File: src/rtl/approx_mult_pkg.sv
// Shared types and widths for the approximate-multiplier error evaluator.
// The widths here are fixed for the 8-bit operand family; the top-level W
// parameter is expected to match W_PKG.
package approx_mult_pkg;

    localparam int W_PKG = 8;
    localparam int PW    = 2 * W_PKG;   // product width
    localparam int ACC_W = 4 * W_PKG;   // accumulator width

    typedef enum logic [1:0] {
        IDLE  = 2'd0,
        SWEEP = 2'd1,
        DRAIN = 2'd2,
        DONE  = 2'd3
    } eval_state_t;

    typedef struct packed {
        logic [PW:0]      err_count;       // up to 2^PW mismatching pairs
        logic [ACC_W-1:0] sum_abs_err;
        logic [PW-1:0]    max_abs_err;
        logic [ACC_W:0]   sum_signed_err;  // two's complement
    } err_metrics_t;

endpackage

File: src/rtl/err_accum.sv
// Compare and accumulate stages of the error evaluator.
//   clk, rst   : clock, synchronous active-high reset
//   clr        : clears all metrics (start of a new sweep)
//   valid      : z/exact pair is a real sample this cycle
//   z, exact   : approximate and exact products, already aligned
//   cmp_vld    : compare stage holds a valid entry (used for drain detection)
//   metrics    : live error metrics
module err_accum
    import approx_mult_pkg::*;
(
    input  logic          clk,
    input  logic          rst,
    input  logic          clr,
    input  logic          valid,
    input  logic [PW-1:0] z,
    input  logic [PW-1:0] exact,
    output logic          cmp_vld,
    output err_metrics_t  metrics
);

    logic          cmp_vld_q, cmp_vld_d;
    logic [PW:0]   err_q, err_d;
    logic [PW-1:0] abs_q, abs_d;
    logic [PW:0]   neg_err;
    err_metrics_t  metrics_q, metrics_d;

    always_comb begin
        // One extra bit keeps z - exact exact as a signed value.
        err_d     = {1'b0, z} - {1'b0, exact};
        neg_err   = ~err_d + 1'b1;
        abs_d     = err_d[PW] ? neg_err[PW-1:0] : err_d[PW-1:0];
        cmp_vld_d = valid;

        metrics_d = metrics_q;
        if (clr) begin
            metrics_d = '0;
        end else if (cmp_vld_q) begin
            metrics_d.err_count      = metrics_q.err_count + {{PW{1'b0}}, |abs_q};
            metrics_d.sum_abs_err    = metrics_q.sum_abs_err + {{(ACC_W-PW){1'b0}}, abs_q};
            if (abs_q > metrics_q.max_abs_err)
                metrics_d.max_abs_err = abs_q;
            metrics_d.sum_signed_err = metrics_q.sum_signed_err + {{(ACC_W-PW){err_q[PW]}}, err_q};
        end
    end

    always_ff @(posedge clk) begin
        if (rst) begin
            cmp_vld_q <= 1'b0;
            err_q     <= '0;
            abs_q     <= '0;
            metrics_q <= '0;
        end else begin
            cmp_vld_q <= cmp_vld_d;
            err_q     <= err_d;
            abs_q     <= abs_d;
            metrics_q <= metrics_d;
        end
    end

    assign cmp_vld = cmp_vld_q;
    assign metrics = metrics_q;

endmodule

File: src/rtl/approx_mult_err_eval.sv
// Exhaustive error characterisation of an 8x8 approximate multiplier.
// Sweeps every (x, y) pair, aligns the exact product with the multiplier
// output through a delay line, and accumulates error metrics.
//   clk, rst        : clock, synchronous active-high reset
//   start           : pulse; begins a sweep from IDLE or DONE
//   busy, done      : status (busy in SWEEP/DRAIN, done held in DONE)
//   mult_x, mult_y  : operands to the multiplier under test
//   mult_z          : product, valid MULT_LAT cycles after the operands
//   err_count, sum_abs_err, max_abs_err, sum_signed_err : metrics
module approx_mult_err_eval
    import approx_mult_pkg::*;
#(
    parameter int W        = 8,
    parameter int MULT_LAT = 0
) (
    input  logic           clk,
    input  logic           rst,
    input  logic           start,
    output logic           busy,
    output logic           done,
    output logic [W-1:0]   mult_x,
    output logic [W-1:0]   mult_y,
    input  logic [2*W-1:0] mult_z,
    output logic [2*W:0]   err_count,
    output logic [4*W-1:0] sum_abs_err,
    output logic [2*W-1:0] max_abs_err,
    output logic [4*W:0]   sum_signed_err
);

    localparam int P = 2 * W;

    eval_state_t state_q, state_d;
    logic [P-1:0]  cnt_q, cnt_d;
    logic [W-1:0]  mult_x_q, mult_x_d, mult_y_q, mult_y_d;
    logic          busy_q, busy_d, done_q, done_d;
    logic [MULT_LAT:0]        vld_pipe_q, vld_pipe_d;
    logic [MULT_LAT:0][P-1:0] exact_pipe_q, exact_pipe_d;
    logic          clr;
    logic          cmp_vld;
    err_metrics_t  metrics;

    always_comb begin
        state_d = state_q;
        cnt_d   = cnt_q;
        clr     = 1'b0;
        case (state_q)
            IDLE, DONE: if (start) begin
                state_d = SWEEP;
                cnt_d   = '0;
                clr     = 1'b1;
            end
            SWEEP: begin
                // Natural wrap leaves cnt at 0 on entry to DRAIN.
                cnt_d = cnt_q + 1'b1;
                if (cnt_q == '1)
                    state_d = DRAIN;
            end
            DRAIN: if (!(|vld_pipe_q) && !cmp_vld)
                state_d = DONE;
            default: state_d = IDLE;
        endcase

        busy_d = (state_d == SWEEP) || (state_d == DRAIN);
        done_d = (state_d == DONE);

        // Operands are registered together with stage 0 of the delay line,
        // so stage MULT_LAT lines up with mult_z.
        mult_x_d        = cnt_q[P-1:W];
        mult_y_d        = cnt_q[W-1:0];
        vld_pipe_d[0]   = (state_q == SWEEP);
        exact_pipe_d[0] = {{W{1'b0}}, cnt_q[P-1:W]} * {{W{1'b0}}, cnt_q[W-1:0]};
        for (int i = 1; i <= MULT_LAT; i++) begin
            vld_pipe_d[i]   = vld_pipe_q[i-1];
            exact_pipe_d[i] = exact_pipe_q[i-1];
        end
    end

    always_ff @(posedge clk) begin
        if (rst) begin
            state_q      <= IDLE;
            cnt_q        <= '0;
            mult_x_q     <= '0;
            mult_y_q     <= '0;
            busy_q       <= 1'b0;
            done_q       <= 1'b0;
            vld_pipe_q   <= '0;
            exact_pipe_q <= '0;
        end else begin
            state_q      <= state_d;
            cnt_q        <= cnt_d;
            mult_x_q     <= mult_x_d;
            mult_y_q     <= mult_y_d;
            busy_q       <= busy_d;
            done_q       <= done_d;
            vld_pipe_q   <= vld_pipe_d;
            exact_pipe_q <= exact_pipe_d;
        end
    end

    err_accum u_err_accum (
        .clk     (clk),
        .rst     (rst),
        .clr     (clr),
        .valid   (vld_pipe_q[MULT_LAT]),
        .z       (mult_z),
        .exact   (exact_pipe_q[MULT_LAT]),
        .cmp_vld (cmp_vld),
        .metrics (metrics)
    );

    assign busy           = busy_q;
    assign done           = done_q;
    assign mult_x         = mult_x_q;
    assign mult_y         = mult_y_q;
    assign err_count      = metrics.err_count;
    assign sum_abs_err    = metrics.sum_abs_err;
    assign max_abs_err    = metrics.max_abs_err;
    assign sum_signed_err = metrics.sum_signed_err;

endmodule

File: config.mk
export PLATFORM = ihp-sg13g2
export DESIGN_NAME = approx_mult_err_eval
export DESIGN_NICKNAME = d
export VERILOG_FILES = /design/src/rtl/approx_mult_pkg.sv /design/src/rtl/err_accum.sv /design/src/rtl/approx_mult_err_eval.sv
export SDC_FILE = /design/constraint.sdc
export NUM_CORES = 1
export LEC_CHECK = 0
export ABC_CLOCK_PERIOD_IN_PS = 2500
export CAP_MARGIN = 20
export CORE_MARGIN = 22
export CORE_UTILIZATION = 55
export DETAILED_ROUTE_END_ITERATION = 8
export DONT_BUFFER_PORTS = 1
export PLACE_DENSITY = 0.75
export REMOVE_ABC_BUFFERS = 1
export SLEW_MARGIN = 30
export SYNTH_ARGS = -nofsm -noshare
export SYNTH_HDL_FRONTEND = slang
export SYNTH_SLANG_ARGS = --single-unit
export TNS_END_PERCENT = 20
File: constraint.sdc
create_clock -name clk -period 2.5 [get_ports clk]
set_clock_uncertainty 0.2 [all_clocks]
set_input_delay 0.5 -clock clk [delete_from_list [all_inputs] [get_ports clk]]
set_output_delay 0.5 -clock clk [all_outputs]
set_load 0.01 [all_outputs]
# Word level (Yosys, flattened, before mapping)
# Cells that the tools add are included.
[classes]
magnitude_cmp = 1
add_sub_neg = 6
reduce_logical = 11
bitwise = 1
mux = 9
multipliers = 1
eq_ne = 8
[ops]
columns = ["operator", "n"]
rows = [
  ["$add A33 B33 Y33", 1],
  ["$add A16 B1 Y16 const B", 2],
  ["$add A32 B16 Y32", 1],
  ["$mux W16", 2],
  ["$pmux W16 S2", 1],
  ["$add A17 B1 Y17", 1],
  ["$sub A16 B16 Y17", 1],
  ["$eq A16 B16 Y1 const B", 1],
  ["$gt A16 B16 Y1", 1],
  ["$mul A8 B8 Y16", 1],
  ["$not A16 Y16", 1],
  ["$reduce_or A16 Y1", 1],
  ["$eq A2 B2 Y1 const B", 4],
  ["$mux W2", 3],
  ["$pmux W2 S3", 1],
  ["$eq A2 B1 Y1 const B", 2],
  ["$reduce_and A2 Y1", 2],
  ["$reduce_or A2 Y1", 2],
  ["$logic_not A1 Y1", 2],
  ["$logic_not A2 Y1", 1],
  ["$mux W1", 2],
  ["$ne A2 B2 Y1 const B", 1],
  ["$reduce_bool A2 Y1", 1],
  ["$logic_and A1 B1 Y1", 1],
  ["$logic_or A1 B1 Y1", 1],
]
[totals]
reg_bits = 185
inputBits = 19

# Logic depth before layout (Yosys ltp)
# Gate-level depths: netlist (run 1).
[logic_depth]
depth_word = 6
depth_mapped = 21

# Modules after synthesis
# A second synthesis (run 1) with hierarchy kept.
[hier_totals]
cells_unflattened = 1749
area_unflattened_um2 = 24266.6
[modules_own_cells]
columns = ["module", "seq_area_each_um2", "cells_per_inst", "area_each_um2", "n_inst"]
rows = [
  ["err_accum", 6417.5, 1131, 16044.4, 1],
  ["approx_mult_err_eval", 2596.4, 618, 8222.2, 1],
]

# Worst setup path before layout (run 1)
# OpenSTA, ideal clock, no wires.
[synth_path]
path_type = "in2reg"
from = "input port mult_z[1]"
to = "register u_err_accum.abs_q[7]"
path_buffers = 4
arrival_ps = 2416
slack_ps = -240
path_stages = 20
setup_time_ps = 124
cell_sequence = "inv_1 > o21ai_1 > nand4_1 > o21ai_1 > a22oi_1 > o21ai_1 > buf_1 > a21oi_1 > or3_1 > nand3b_1 > buf_1 > nand2_1 > a21o_1 > o21ai_1 > buf_1 > buf_2 > nand2_1 > o21ai_1 > xnor2_1 > nor2_1"
[synth_between]
elab_chain_len = 4
[synth_lines]
columns = ["item", "line_no", "text"]
rows = [
  ["start: declaration", "approx_mult_err_eval.sv:23", "input logic [2*W-1:0] mult_z,"],
  ["$sub A16 B16 Y17 *", "err_accum.sv:29", "err_d = {1'b0, z} - {1'b0, exact};"],
  ["$not A16 Y16", "err_accum.sv:30", "neg_err = ~err_d + 1'b1;"],
  ["$add A16 B1 Y16", "err_accum.sv:30", ""],
  ["$mux W16 *", "err_accum.sv:31", "abs_d = err_d[PW] ? neg_err[PW-1:0] : err_d[PW-1:0];"],
  ["end signal: assignment", "err_accum.sv:55", "abs_q <= abs_d;"],
  ["end: declaration", "err_accum.sv:23", "logic [PW-1:0] abs_q, abs_d;"],
]
# Mark *: on every way between the ends. The rest lies on a longest branch, timed or not.
# A chain may end at the register's enable or synchronous reset.

# Worst setup path in the final report (run 1)
[layout_path]
from = "register u_err_accum.metrics_q (netlist bit u_err_accum.metrics[1])"
to = "register u_err_accum.metrics_q (netlist bit u_err_accum.metrics[13])"
[layout_between]
elab_chain_len = 1
[layout_lines]
columns = ["item", "line_no", "text"]
rows = [
  ["start: declaration", "err_accum.sv:25", "err_metrics_t metrics_q, metrics_d;"],
  ["start signal: assignment", "err_accum.sv:56", "metrics_q <= metrics_d;"],
  ["$add A33 B33 Y33", "err_accum.sv:42", "metrics_d.sum_signed_err = metrics_q.sum_signed_err + {{(ACC_W-PW){err_q[PW]}}, err_q};"],
]
# Every way passes these cells.

==> results.md, run 1 <==
Status:
- The flow ran to the end, but the final reports show violations.
- The final reports fail on hold timing, fanout limit, setup timing.

Synthesis:
- After synthesis the cells add up to 23600 um^2.
- The number of warnings issued by yosys is 1.
- The count of different cell masters after synthesis is 35.
- For this run, the leading register cell type out of synthesis is dfrbpq_1.
- The average size of a mapped cell is 13.8 um^2.
- Synthesis inferred 184 register bits.
- Synthesis handed over a netlist of 1711 instances.
- Sequential elements use 38.2% of the synthesized area.

Hold path:
- Counting instances, the worst hold path has a depth of 1.
- The classification of the worst-slack hold path is input port to flop.

Pwr:
- The internal power contribution is 0.00605 W.
- The worst vdd rail ir drop is 10.8 mV.
- The sequential share of power is 56.2%.
- Summed over all nets, the switching power comes to 0.00117 W.
- Of the total power, combinational logic draws 4.0%.
- The share of total power dissipated in the clock network is 39.7%.
- The power density over the cells is 251 nW/um^2.
- In this run the static leakage power is 1000 nW.
- Of the total power, the share spent switching nets is 16.2%.

Worst setup path:
- In this run the worst path has a maximum fanout of 3.
- STA classifies the critical path endpoint as a flop.
- The nature of the critical path startpoint is a flop.
- The master of the slowest instance on the critical path is nor4_2.
- The length in cells of the worst reg-to-reg path is 27.
- In this design, the critical path's most frequently occurring cell is buf_1.
- The endpoint required time on the critical path is 2.55 ns.
- The data arrival time of the worst path is 3.10 ns.
- The path type of the worst setup path is flop to flop.
- The worst stage delay on the critical path is 0.22 ns.

Drt:
- The total number of vias is 12280.
- The total iterations of the first detailed-routing run is 5.
- The violation count after the first detailed-route iteration is 635.
- The residual antenna-violating net count after detailed routing is 0.
- After detailed routing, the number of remaining DRC violations is 0.
- The average via count per standard cell is 5.57.
- The routed wire length per instance is 21.8 um.
- Summed over all layers, the routed wires come to 48100 um.

Timing:
- The worst pin sits at a relative slew slack of 82.9%.
- Based on the critical path, the design can be clocked at up to 327 MHz.
- The setup violation total in the final timing report is 34.
- The number of max-fanout violations in the final report is 1.
- The number of pins with negative max-slew slack in the final report came to 0.
- Of the available clock period, the critical path in the final layout requires 122%.
- The time the worst path needs with I/O delays and setup is 3.06 ns.
- Setup repair after global routing could not meet its margin everywhere.
- At the pin with the least slew margin, the transition time is 0.429 ns.
- For the final routed database, the setup TNS stands at -10.41 ns.
- The count of endpoints failing hold in the final timing report is 13.
- The slack of the critical path is -0.555 ns.
- The final hold slack is -0.00441 ns.

Layout:
- The count of fill cells added during filler insertion is 2083.
- The most common cell after layout, fill and taps aside is buf_1.
- In the final layout, the share of cells above drive strength 1 is 7.94%.
- The share of the core filled with cells in the final layout is 68.2%.
- Compared with the post-synthesis result, the final layout area differs by 21.9%.
- The sequential cell area in the final layout is 9030 um^2.
- The total inserted antenna cells is 0.
- The area of the multi-input gates is 13100 um^2.
- In the layout the commonest cells are buf_1 (359), nor2_1 (229), nand2_1 (195).
- After the last flow step, the layout net total stands at 2217.

Placed design:
- The HPWL after detailed placement is 34400 um.
- The number of buffers inserted by port buffering is 0.
- Routability-driven placement finished with a final weighted congestion of 0.492.

Global route:
- The maximum number of pins on one net before global-route repair is 71.
- The number of antenna violations at the first check in global routing was 0.
- The overall global routing resource usage is 10.1%.
- The first global-routing pass estimated 76100 um of wire.
- The remaining global-route overflow is 0.
- The number of global-route vias before repair is 11837.

Floorplan:
- The floorplan step set the die height to 251 um.
- For this configuration, the core starts out at a cell density of 55.9%.
- The number of well taps is 0.
- The die is 251 um wide.
- The die covers 63100 um^2.
- In this run the standard cell core region covers 42200 um^2.
- 135 I/O pins were placed.
- Row generation in the floorplan step produced 54 rows.

CTS:
- The clock root buffer is buf_8.
- Counting along the longest clock path gives a buffer depth of 3.
- TritonCTS built the clock tree.
- At the later pin of the worst-skew pair, clock insertion delay measures 0.38 ns.
- The number of clock buffers added by TritonCTS is 49.
- The tree built by TritonCTS fans out to 184 sinks.
- The number of H-tree levels is 5.
- After clock tree synthesis, the clock-pin slew on the worst setup and hold paths is 0.03 ns.

Run:
- The max-cap check violation count is 0.
## final timing paths
path,startpoint,to,slack (ns)
worst max-delay path,u_err_accum.metrics[1],u_err_accum.metrics[13],-0.56
worst min-delay path,rst,exact_pipe_q[14],-0.004
worst max register to register,u_err_accum.metrics[1],u_err_accum.metrics[13],-0.56
worst min register to register,vld_pipe_q,u_err_accum.cmp_vld,0.08
## per-layer routing
layer	track usage (%)	wire (um)	share of wire, %
Metal2	27.2	26700	55
Metal3	13.9	18600	39
Metal4	0.842	2790	5.8
Metal5	0	2	0.0042
## through the flow
stage	std cells	cell area (um^2)	power, W	setup WS (ns)
floorplan	1724	23500	0.00426	-1.01
global placement	2041	26000	0.00435	-0.278
detailed placement	2041	26000	0.00435	-0.364
CTS	2214	28600	0.00725	-0.252
global route	2204	28800	0.00745	-0.750
finish	2204	28800	0.00722	-0.555
## power groups by stage
stage | combinational, W | clock, W | sequential [W]
after global placement | 0.000255 | 0 | 0.00409
after CTS | 0.000280 | 0.00292 | 0.00406
after detailed placement | 0.000262 | 0 | 0.00409
after global routing | 0.000326 | 0.00306 | 0.00406
final | 0.000292 | 0.00287 | 0.00406
after floorplan | 0.000163 | 0 | 0.00410
## cells in the mapped netlist, types with 15 or more instances
| cell | instances | area [um^2] |
|---|---|---|
| nor2_1 | 242 | 1760 |
| nand2_1 | 205 | 1490 |
| dfrbpq_1 | 184 | 9010 |
| xnor2_1 | 151 | 2190 |
| buf_1 | 144 | 1050 |
| o21ai_1 | 106 | 962 |
| xor2_1 | 103 | 1500 |
| a21oi_1 | 90 | 816 |
| inv_1 | 66 | 359 |
| nor2b_1 | 49 | 445 |
| and2_1 | 47 | 426 |
| nand2b_1 | 45 | 408 |
| nand3_1 | 37 | 336 |
| nor3_1 | 36 | 327 |
| or2_1 | 36 | 327 |
| a221oi_1 | 21 | 305 |
| a22oi_1 | 20 | 217 |
| a21o_1 | 17 | 216 |
| buf_2 | 15 | 136 |
| nor4_1 | 15 | 163 |
## logic make-up (layout without fill, tap and decap cells)
kind of cell	Yosys count	in the layout	synth area share (%)
other	1	184	0.0307
xor gates and xnor gates	254	254	15.6
DFF	184	184	38.2
and+or+nand+nor	768	768	27.0
muxes	10	10	0.769
buffers and inverters	236	546	7.49
AOI/OAI and AO/OA	258	258	10.9
## cell type report
cell class              instances  share of cell area [%]
repair buffers                423                    12.0
inverters                      66                    1.25
multi-input cells            1290                    45.4
clock inverters                 8                   0.151
flip-flops and latches        184                    31.4
clock buffers                  49                    5.23
tie cells                     184                    4.64
## repair_timing
| item | in CTS | in global routing |
|---|---|---|
| pin swaps | 48 | 45 |
| gates resized for setup | 39 | 44 |
| cloned | 0 | 0 |
| hold endpoints to repair | 1 | 0 |
| setup buffers | 114 | 19 |
| endpoints found under the setup margin | 43 | 67 |
| hold buffers | 3 | 0 |
## critical path: cells and delay by family (launching register included)
| family | cells | cell delay [ns] |
|---|---|---|
| buffers and inverters | 15 | 1.16 |
| AO/OA/AOI/OAI | 5 | 0.59 |
| AND/OR/NAND/NOR | 5 | 0.55 |
| XOR/XNOR | 2 | 0.19 |
| flip-flops | 1 | 0.20 |
## flip-flops by register name, indices dropped and copies added (netlist names)
name                 cells
done                     1
busy                     1
u_err_accum.cmp_vld      1
exact_pipe_q            16
u_err_accum.err_q       16
mult_y                   8
vld_pipe_q               1
u_err_accum.metrics     98
mult_x                   8
u_err_accum.abs_q       16
cnt_q                   16
state_q                  2
Power figures use the tool's default switching activity.
==> inputs of run 2 (changes only) <==
--- a/config.mk
+++ b/config.mk
@@ -11,7 +11,7 @@
 export CORE_UTILIZATION = 55
 export DETAILED_ROUTE_END_ITERATION = 8
 export DONT_BUFFER_PORTS = 1
-export PLACE_DENSITY = 0.75
+export PLACE_DENSITY = 0.8
 export REMOVE_ABC_BUFFERS = 1
 export SLEW_MARGIN = 30
 export SYNTH_ARGS = -nofsm -noshare
==> run 2 against run 1 <==
The flow still finishes with violations (hold timing, fanout limit, setup timing). Die area is the same. Wire length decreased by 0.98%. Cell count fell by 2.1%. Setup slack gained 0.037 ns. Clock-buffer cell count stayed put. Hold slack lost 0.0048 ns. Via count shrank 0.87%. Sequential power hardly changed. Critical path depth shrank 5. Non-clock buffer count shrank 46. Sequential share of layout area increased by 0.45 points. Largest power group unchanged. Highest routed layer unchanged.
==> results.md, run 2 (synthesis results as in run 1) <==
Global route:
- Entering global routing, the biggest net connects 70 pins.
- Across every metal layer, demand over resource in global routing totals 9.70%.
- The number of global-route vias before repair is 11250.
- The number of antenna violations at the first check in global routing is 0.
- The remaining global-route overflow is 0.
- The first global-routing pass estimated 72900 um of wire.

Worst setup path:
- STA classifies the critical path startpoint as a flop.
- For the worst setup path, the data required time is 2.56 ns.
- The worst setup path is of the flop to flop kind.
- The data arrival time of the worst path is 3.08 ns.
- STA classifies the critical path endpoint as a flop.
- The highest net fanout along the worst path is 8.

Layout:
- The share of the core filled with cells in the final layout is 67.2%.
- The number of flip-flops under the largest register name is 98.
- The share of layout cells above drive strength 1 is 7.60%.
- The final standard cell count with taps included and fillers excluded is 2158.
- The area growth from synthesis to layout is 20.2%.
- After the last flow step, the layout net total stands at 2171.
- In the layout the commonest cells are buf_1 (322), nor2_1 (230), nand2_1 (200).
- The total inserted antenna cells is 0.
- The most common cell after layout, fill and taps aside is buf_1.

CTS:
- The clock root buffer is buf_8.
- Clock-pin slew was measured on the worst setup and hold paths at 0.04 ns.
- The TritonCTS buffer count is 49.
- TritonCTS built the clock tree.
- No sink is reached through more buffers than the 3 on the longest clock path.
- The number of H-tree levels is 5.
- CTS saw 184 sinks.
- Clock latency on the worst-skew pair, taken at its later pin, is 0.38 ns.

Placed design:
- Prior to clock tree synthesis, the placed netlist has a worst setup slack of -0.357 ns.
- Input and output buffers added on the ports amount to 0.
- Once placement completed, the tool counted placed cells totaling 2040.
- The weighted congestion at the end of routability-driven global placement is 0.497.
- The placed wire-length estimate after detailed placement is 35400 um.

Timing:
- The achievable frequency is 331 MHz.
- The count of endpoints failing hold in the final timing report is 23.
- The tightest hold path in the finished design has a slack of -0.00918 ns.
- Setup repair after global routing could not meet its margin everywhere.
- The number of pins with negative max-slew slack in the final report is 0.
- The slack of the critical path is -0.518 ns.
- For the pin with the worst max-slew slack, the measured transition is 0.716 ns.
- Measured against its own limit, the worst slew margin works out to 71.4%.
- The fraction of the cycle the final worst path needs is 121%.
- The number of max-fanout violations in the final report is 1.
- The time the worst path needs with I/O delays and setup is 3.02 ns.
- The setup violation total in the final timing report is 46.

Floorplan:
- The total I/O pin count is 135.
- The number of well taps is 0.
- From left edge to right edge, the die measures 251 um.
- The core box area is 42200 um^2.
- The floorplan has 54 rows.
- The die is 251 um tall.
- The initial utilization of the core area, before any placement, comes to 55.9%.
- The total die area is 63100 um^2.

Drt:
- The average via count per standard cell is 5.64.
- The count of nets left with antenna violations once routing finished came out at 0.
- The first routing iteration left 899 violations.
- The total wire length is 47600 um.
- The routed wire length per instance is 22.1 um.
- The pre-antenna-repair detailed-routing pass consisted of 5 iterations.
- The detailed router placed 12173 vias in this run.
- After detailed routing, the number of remaining DRC violations is 0.

Run:
- The max-cap check violation count is 0.

Status:
- The run finished, with violations left.
- The checks that failed: hold timing, fanout limit, setup timing.

Pwr:
- The leakage power is 1030 nW.
- The total design power is 0.00722 W.
- In this run the power density over the cells is 254 nW/um^2.
- The worst vdd rail ir drop is 11.0 mV.

Hold path:
- The classification of the worst-slack hold path is input port to flop.
## run 2: cell types whose count changed in the layout (fill, tap and decap cells not counted)
cell / previous run / this run
dlygate4sd3_1: 3 / 1
buf_8: 47 / 45
nor2b_2: 1 / 3
nand2_1: 195 / 200
nor2_2: 13 / 12
buf_1: 359 / 322
nand2_2: 13 / 8
nor2b_1: 48 / 46
buf_4: 6 / 7
nor2_1: 229 / 230
buf_2: 41 / 35
## run 2: metal layers
layer	part of all wire, %	track usage, %	vias up	wire length [um]
Metal1	-	-	6338	-
Metal2	55	26.5	5333	26400
Metal3	38	13.2	498	18000
Metal4	6.8	0.715	4	3260
Metal5	0.019	0	-	9
## run 2: final timing paths
kind                        endpoint  slack [ns]  cells past startpoint                 start
min                        mult_y[0]      -0.009                      1                   rst
max          u_err_accum.metrics[18]       -0.52                     22  u_err_accum.err_q[1]
max reg2reg  u_err_accum.metrics[18]       -0.52                     22  u_err_accum.err_q[1]
min reg2reg      u_err_accum.cmp_vld        0.10                      1            vld_pipe_q
## run 2: where the power goes
part	internal (W)	switching (W)
Combinational	0.000101	0.000170
Sequential	0.00403	0.0000287
Clock	0.00191	0.000980
## run 2: critical path, cell delays in order, from the launching register on
cell	delay (ns)
dfrbpq_2	0.19
or2_1	0.12
a221oi_1	0.17
buf_1	0.11
o21ai_1	0.09
a221oi_1	0.16
buf_2	0.12
nor4_2	0.06
buf_1	0.10
nor4_2	0.10
a221oi_1	0.07
o21ai_1	0.16
buf_1	0.11
a21o_1	0.13
o21ai_1	0.10
buf_1	0.10
buf_2	0.09
o21ai_1	0.14
buf_4	0.17
nor2b_2	0.12
o21ai_1	0.10
xor2_1	0.12
nor2_1	0.07
## run 2: area by class of cell
type,count,area (um^2)
Multi-Input combinational cell,1290,13100
Clock buffer,49,1500
Sequential cell,184,9030
Fill cell,2037,13800
Timing Repair Buffer,377,3060
Clock inverter,8,43.5
Inverter,66,361
Tie cell,184,1340
## run 2: what timing repair did
action	CTS	global route
resized for setup	34	51
hold buffers	1	0
pin swaps	49	53
setup buffers	38	26
setup endpoints to repair	47	62
cloned	0	0
endpoints found under the hold margin	2	0
## run 2: through the flow
stage,setup TNS [ns],instance area [um^2]
finish,-10.71,28400
global route,-21.74,28400
CTS,-3.82,28000
detailed placement,-11.50,26000
global placement,-5.89,26000
floorplan,-109.29,23500
==> inputs of run 3 (changes only) <==
--- a/config.mk
+++ b/config.mk
@@ -13,6 +13,7 @@
 export DONT_BUFFER_PORTS = 1
 export PLACE_DENSITY = 0.8
 export REMOVE_ABC_BUFFERS = 1
+export SETUP_SLACK_MARGIN = 0.4
 export SLEW_MARGIN = 30
 export SYNTH_ARGS = -nofsm -noshare
 export SYNTH_HDL_FRONTEND = slang
==> run 3 against run 2 <==
Largest power group unchanged. The flow still finishes with violations (hold timing, fanout limit, setup timing). First-iteration DRC count is 5.7% higher. Via count rose by 2.5%. Non-clock buffer count up 39. Clock-buffer cell count stayed put.
==> results.md, run 3 (synthesis results as in run 1) <==
Global route:
- The number of global-route vias before repair is 11385.
- The overall global routing resource usage is 9.88%.
- Entering global routing, the biggest net connects 70 pins.
- The total overflow left after global routing is 0.
- The Metal4 demand-to-capacity share in global routing is 0.701%.
- The number of antenna violations at the first check in global routing is 0.
- For this run, global-route usage on Metal3 was measured as 13.3%.
- The global routing stage identified its most utilized layer as Metal2.
- The first global-routing pass estimated 74300 um of wire.
- Global routing used 27.2% of the available Metal2 tracks.

Floorplan:
- The core box area is 42200 um^2.
- The initial core utilization is 55.9%.
- The number of rows created at floorplan is 54.
- The total I/O pin count is 135.
- The flow inserted 0 tap cells.
- The floorplan die height is 251 um.
- The die covers 63100 um^2.
- The floorplan step set the die width to 251 um.

Layout:
- The layout overhead on the synthesized area is 22.3%.
- The top cell types in the final layout, fill and taps aside, are buf_1 (334), nor2_1 (227), nand2_1 (191).
- The register with the most flip-flops in the layout has 98 of them.
- The library cell used most frequently in the layout, excluding fill and tap cells, is buf_1.
- The count of fill cells added during filler insertion is 1994.
- At the end of the flow, the number of nets in the layout was 2210.
- Of the cells placed in the final design, the portion with a size suffix greater than 1 is 9.79%.
- The total inserted antenna cells is 0.
- The sequential cell area in the final layout is 9030 um^2.
- The area of the multi-input gates is 13200 um^2.
- The final standard cell count with taps included and fillers excluded is 2197.

Drt:
- The routed design has 48500 um of wire.
- In the routed design, unresolved DRC markers number 0.
- The final route contains 12479 vias.
- Dividing the detail-routed wire length by the instance count gives 22.1 um.
- The violation count after the first detailed-route iteration is 950.
- For this block, wires on Metal2 add up to 26600 um.
- Wire segments on Metal3 add up to 18200 um in the final route.
- The total iterations of the first detailed-routing run is 5.
- The average via count per standard cell is 5.68.
- Once detail routing completed, the nets flagged for antenna violations numbered 0.
- The total length of routed Metal4 wires is 3640 um.

Timing:
- The time the worst path needs with I/O delays and setup is 2.91 ns.
- Static timing analysis puts the maximum clock frequency at 343 MHz.
- The worst slew margin relative to its limit is 73.8%.
- The slack of the critical path is -0.412 ns.
- Setup repair after global routing could not meet its margin everywhere.
- The transition time at the pin with the least slew margin is 0.658 ns.
- The number of max-fanout violations in the final report is 1.
- The number of pins with negative max-slew slack in the final report is 0.
- The count of endpoints failing hold in the final timing report came to 13.
- Setup violations remaining at the end of the flow were counted as 52.
- The fraction of the cycle the final worst path needs is 116%.
- The final hold slack is -0.0112 ns.

Worst setup path:
- For this run, the slowest stage of the critical path takes 0.19 ns.
- The startpoint identified for the worst register-to-register timing path is u_err_accum.metrics[1].
- The end of the worst register-to-register path is u_err_accum.metrics[13].
- The reg-to-reg setup timing slack is -0.41 ns.
- The largest individual stage delay along the critical path comes from the cell dfrbpq_2.
- The data arrival time of the worst path is 2.97 ns.
- The worst setup path is launched from a flop.
- The endpoint required time on the critical path is 2.56 ns.
- Counting cells, the worst reg-to-reg path comes to 26.
- The path type of the worst setup path is flop to flop.
- The worst setup path is captured at a flop.
- The highest net fanout along the worst path is 3.

Status:
- The checks that failed: hold timing, fanout limit, setup timing.
- The flow ran to the end, but the final reports show violations.

Hold path:
- Counting instances, the worst hold path has a depth of 1.
- The classification of the worst-slack hold path is input port to flop.
- The source of the worst hold timing path is rst.
- For hold timing, the worst endpoint is mult_y[0].

Pwr:
- After layout, the design draws a total of 0.00724 W.
- In this run the power spent charging and discharging nets is 0.00118 W.
- The leakage power is 1010 nW.
- In this run switching power makes up 16.4% of total power.
- The share of total power dissipated in sequential elements is 56.1%.
- The power density over the cells is 251 nW/um^2.
- In this run, the clock network consumes 39.9% of the power.
- Cell internal power was estimated by the tool at 0.00605 W.
- The worst vdd rail ir drop is 11.9 mV.
- The share of power burned in combinational logic is 4.1%.

CTS:
- The TritonCTS buffer count is 49.
- The clock passes through at most 3 buffers.
- Counting every sink on the clock net gives 184.
- The clock root buffer is buf_8.
- The number of H-tree levels is 5.
- The clock tree from TritonCTS is done.
- Clock-pin slew was measured on the worst setup and hold paths at 0.04 ns.
- The later pin in the worst-skew pair is clocked with a latency of 0.38 ns.

Run:
- The tool flagged a number of max-cap violations equal to 0.

Placed design:
- Once detailed placement completed, the half-perimeter wirelength came to 35400 um.
- The weighted congestion at the end of routability-driven global placement is 0.497.
- The number of placed instances, taps included, is 2040.
- OpenSTA, run right after detailed placement, puts the worst setup slack at -0.357 ns.
- Input and output buffers added on the ports amount to 0.
run 3: changes by cell type in the layout (fill, tap and decap cells not counted), moves of 4 or more:
cell	previous run	this run
buf_1	322	334
nand2_2	8	17
nand2_1	200	191
buf_2	35	59
nor4_2	5	9
nor4_1	11	7
run 3: what timing repair did:
action / in CTS / in global routing
pin swaps: 72 / 77
gates resized for setup: 59 / 77
setup buffers: 65 / 33
hold buffers: 1 / 1
hold endpoints to repair: 2 / 2
endpoints found under the setup margin: 84 / 106
run 3: critical path, delay by kind of cell, from the launching register on:
kind,cells,cell delay (ns)
AO/OA/AOI/OAI,5,0.65
XOR/XNOR,2,0.21
buffers and inverters,14,1.14
flip-flops,1,0.19
AND/OR/NAND/NOR,5,0.42
run 3: per-layer routing:
metal	vias up	share of wire, %
Metal3	548	38
Metal2	5502	55
Metal4	5	7.5
Metal1	6424	-
Metal5	-	0.043
run 3: final cells by class:
type | count | share of cell area (%)
timing repair buffer | 416 | 11.9
inverter | 66 | 1.25
multi-input combinational | 1290 | 45.6
clock buffer | 49 | 5.21
clock inverter | 8 | 0.151
sequential | 184 | 31.3
tie | 184 | 4.63
run 3: stage by stage:
step / instance area (um^2) / util, % / TNS (ns)
finish: 28900 / 68.4 / -11.32
detailed placement: 26000 / 61.5 / -11.50
CTS: 28300 / 67.1 / -3.07
global placement: 26000 / 61.5 / -5.89
floorplan: 23500 / - / -109.29
global route: 28900 / 68.4 / -21.91
run 3: power by group through the flow:
stage	Combinational [W]	Sequential, W	Clock [W]
final	0.000293	0.00406	0.00289
after floorplan	0.000163	0.00410	0
after global routing	0.000326	0.00406	0.00306
after detailed placement	0.000258	0.00409	0
after CTS	0.000272	0.00406	0.00292
after global placement	0.000249	0.00409	0
run 3: worst max path at each step:
stage                           startpoint                      end  slack [ns]  cells past startpoint
CTS                   u_err_accum.err_q[1]  u_err_accum.metrics[31]       -0.18                     19
global placement    u_err_accum.metrics[0]  u_err_accum.metrics[26]       -0.23                     19
floorplan                            start                cnt_q[12]       -1.01                      3
finish              u_err_accum.metrics[1]  u_err_accum.metrics[13]       -0.41                     26
global route          u_err_accum.abs_q[0]  u_err_accum.metrics[13]       -0.57                     26
detailed placement    u_err_accum.err_q[1]  u_err_accum.metrics[32]       -0.36                     18
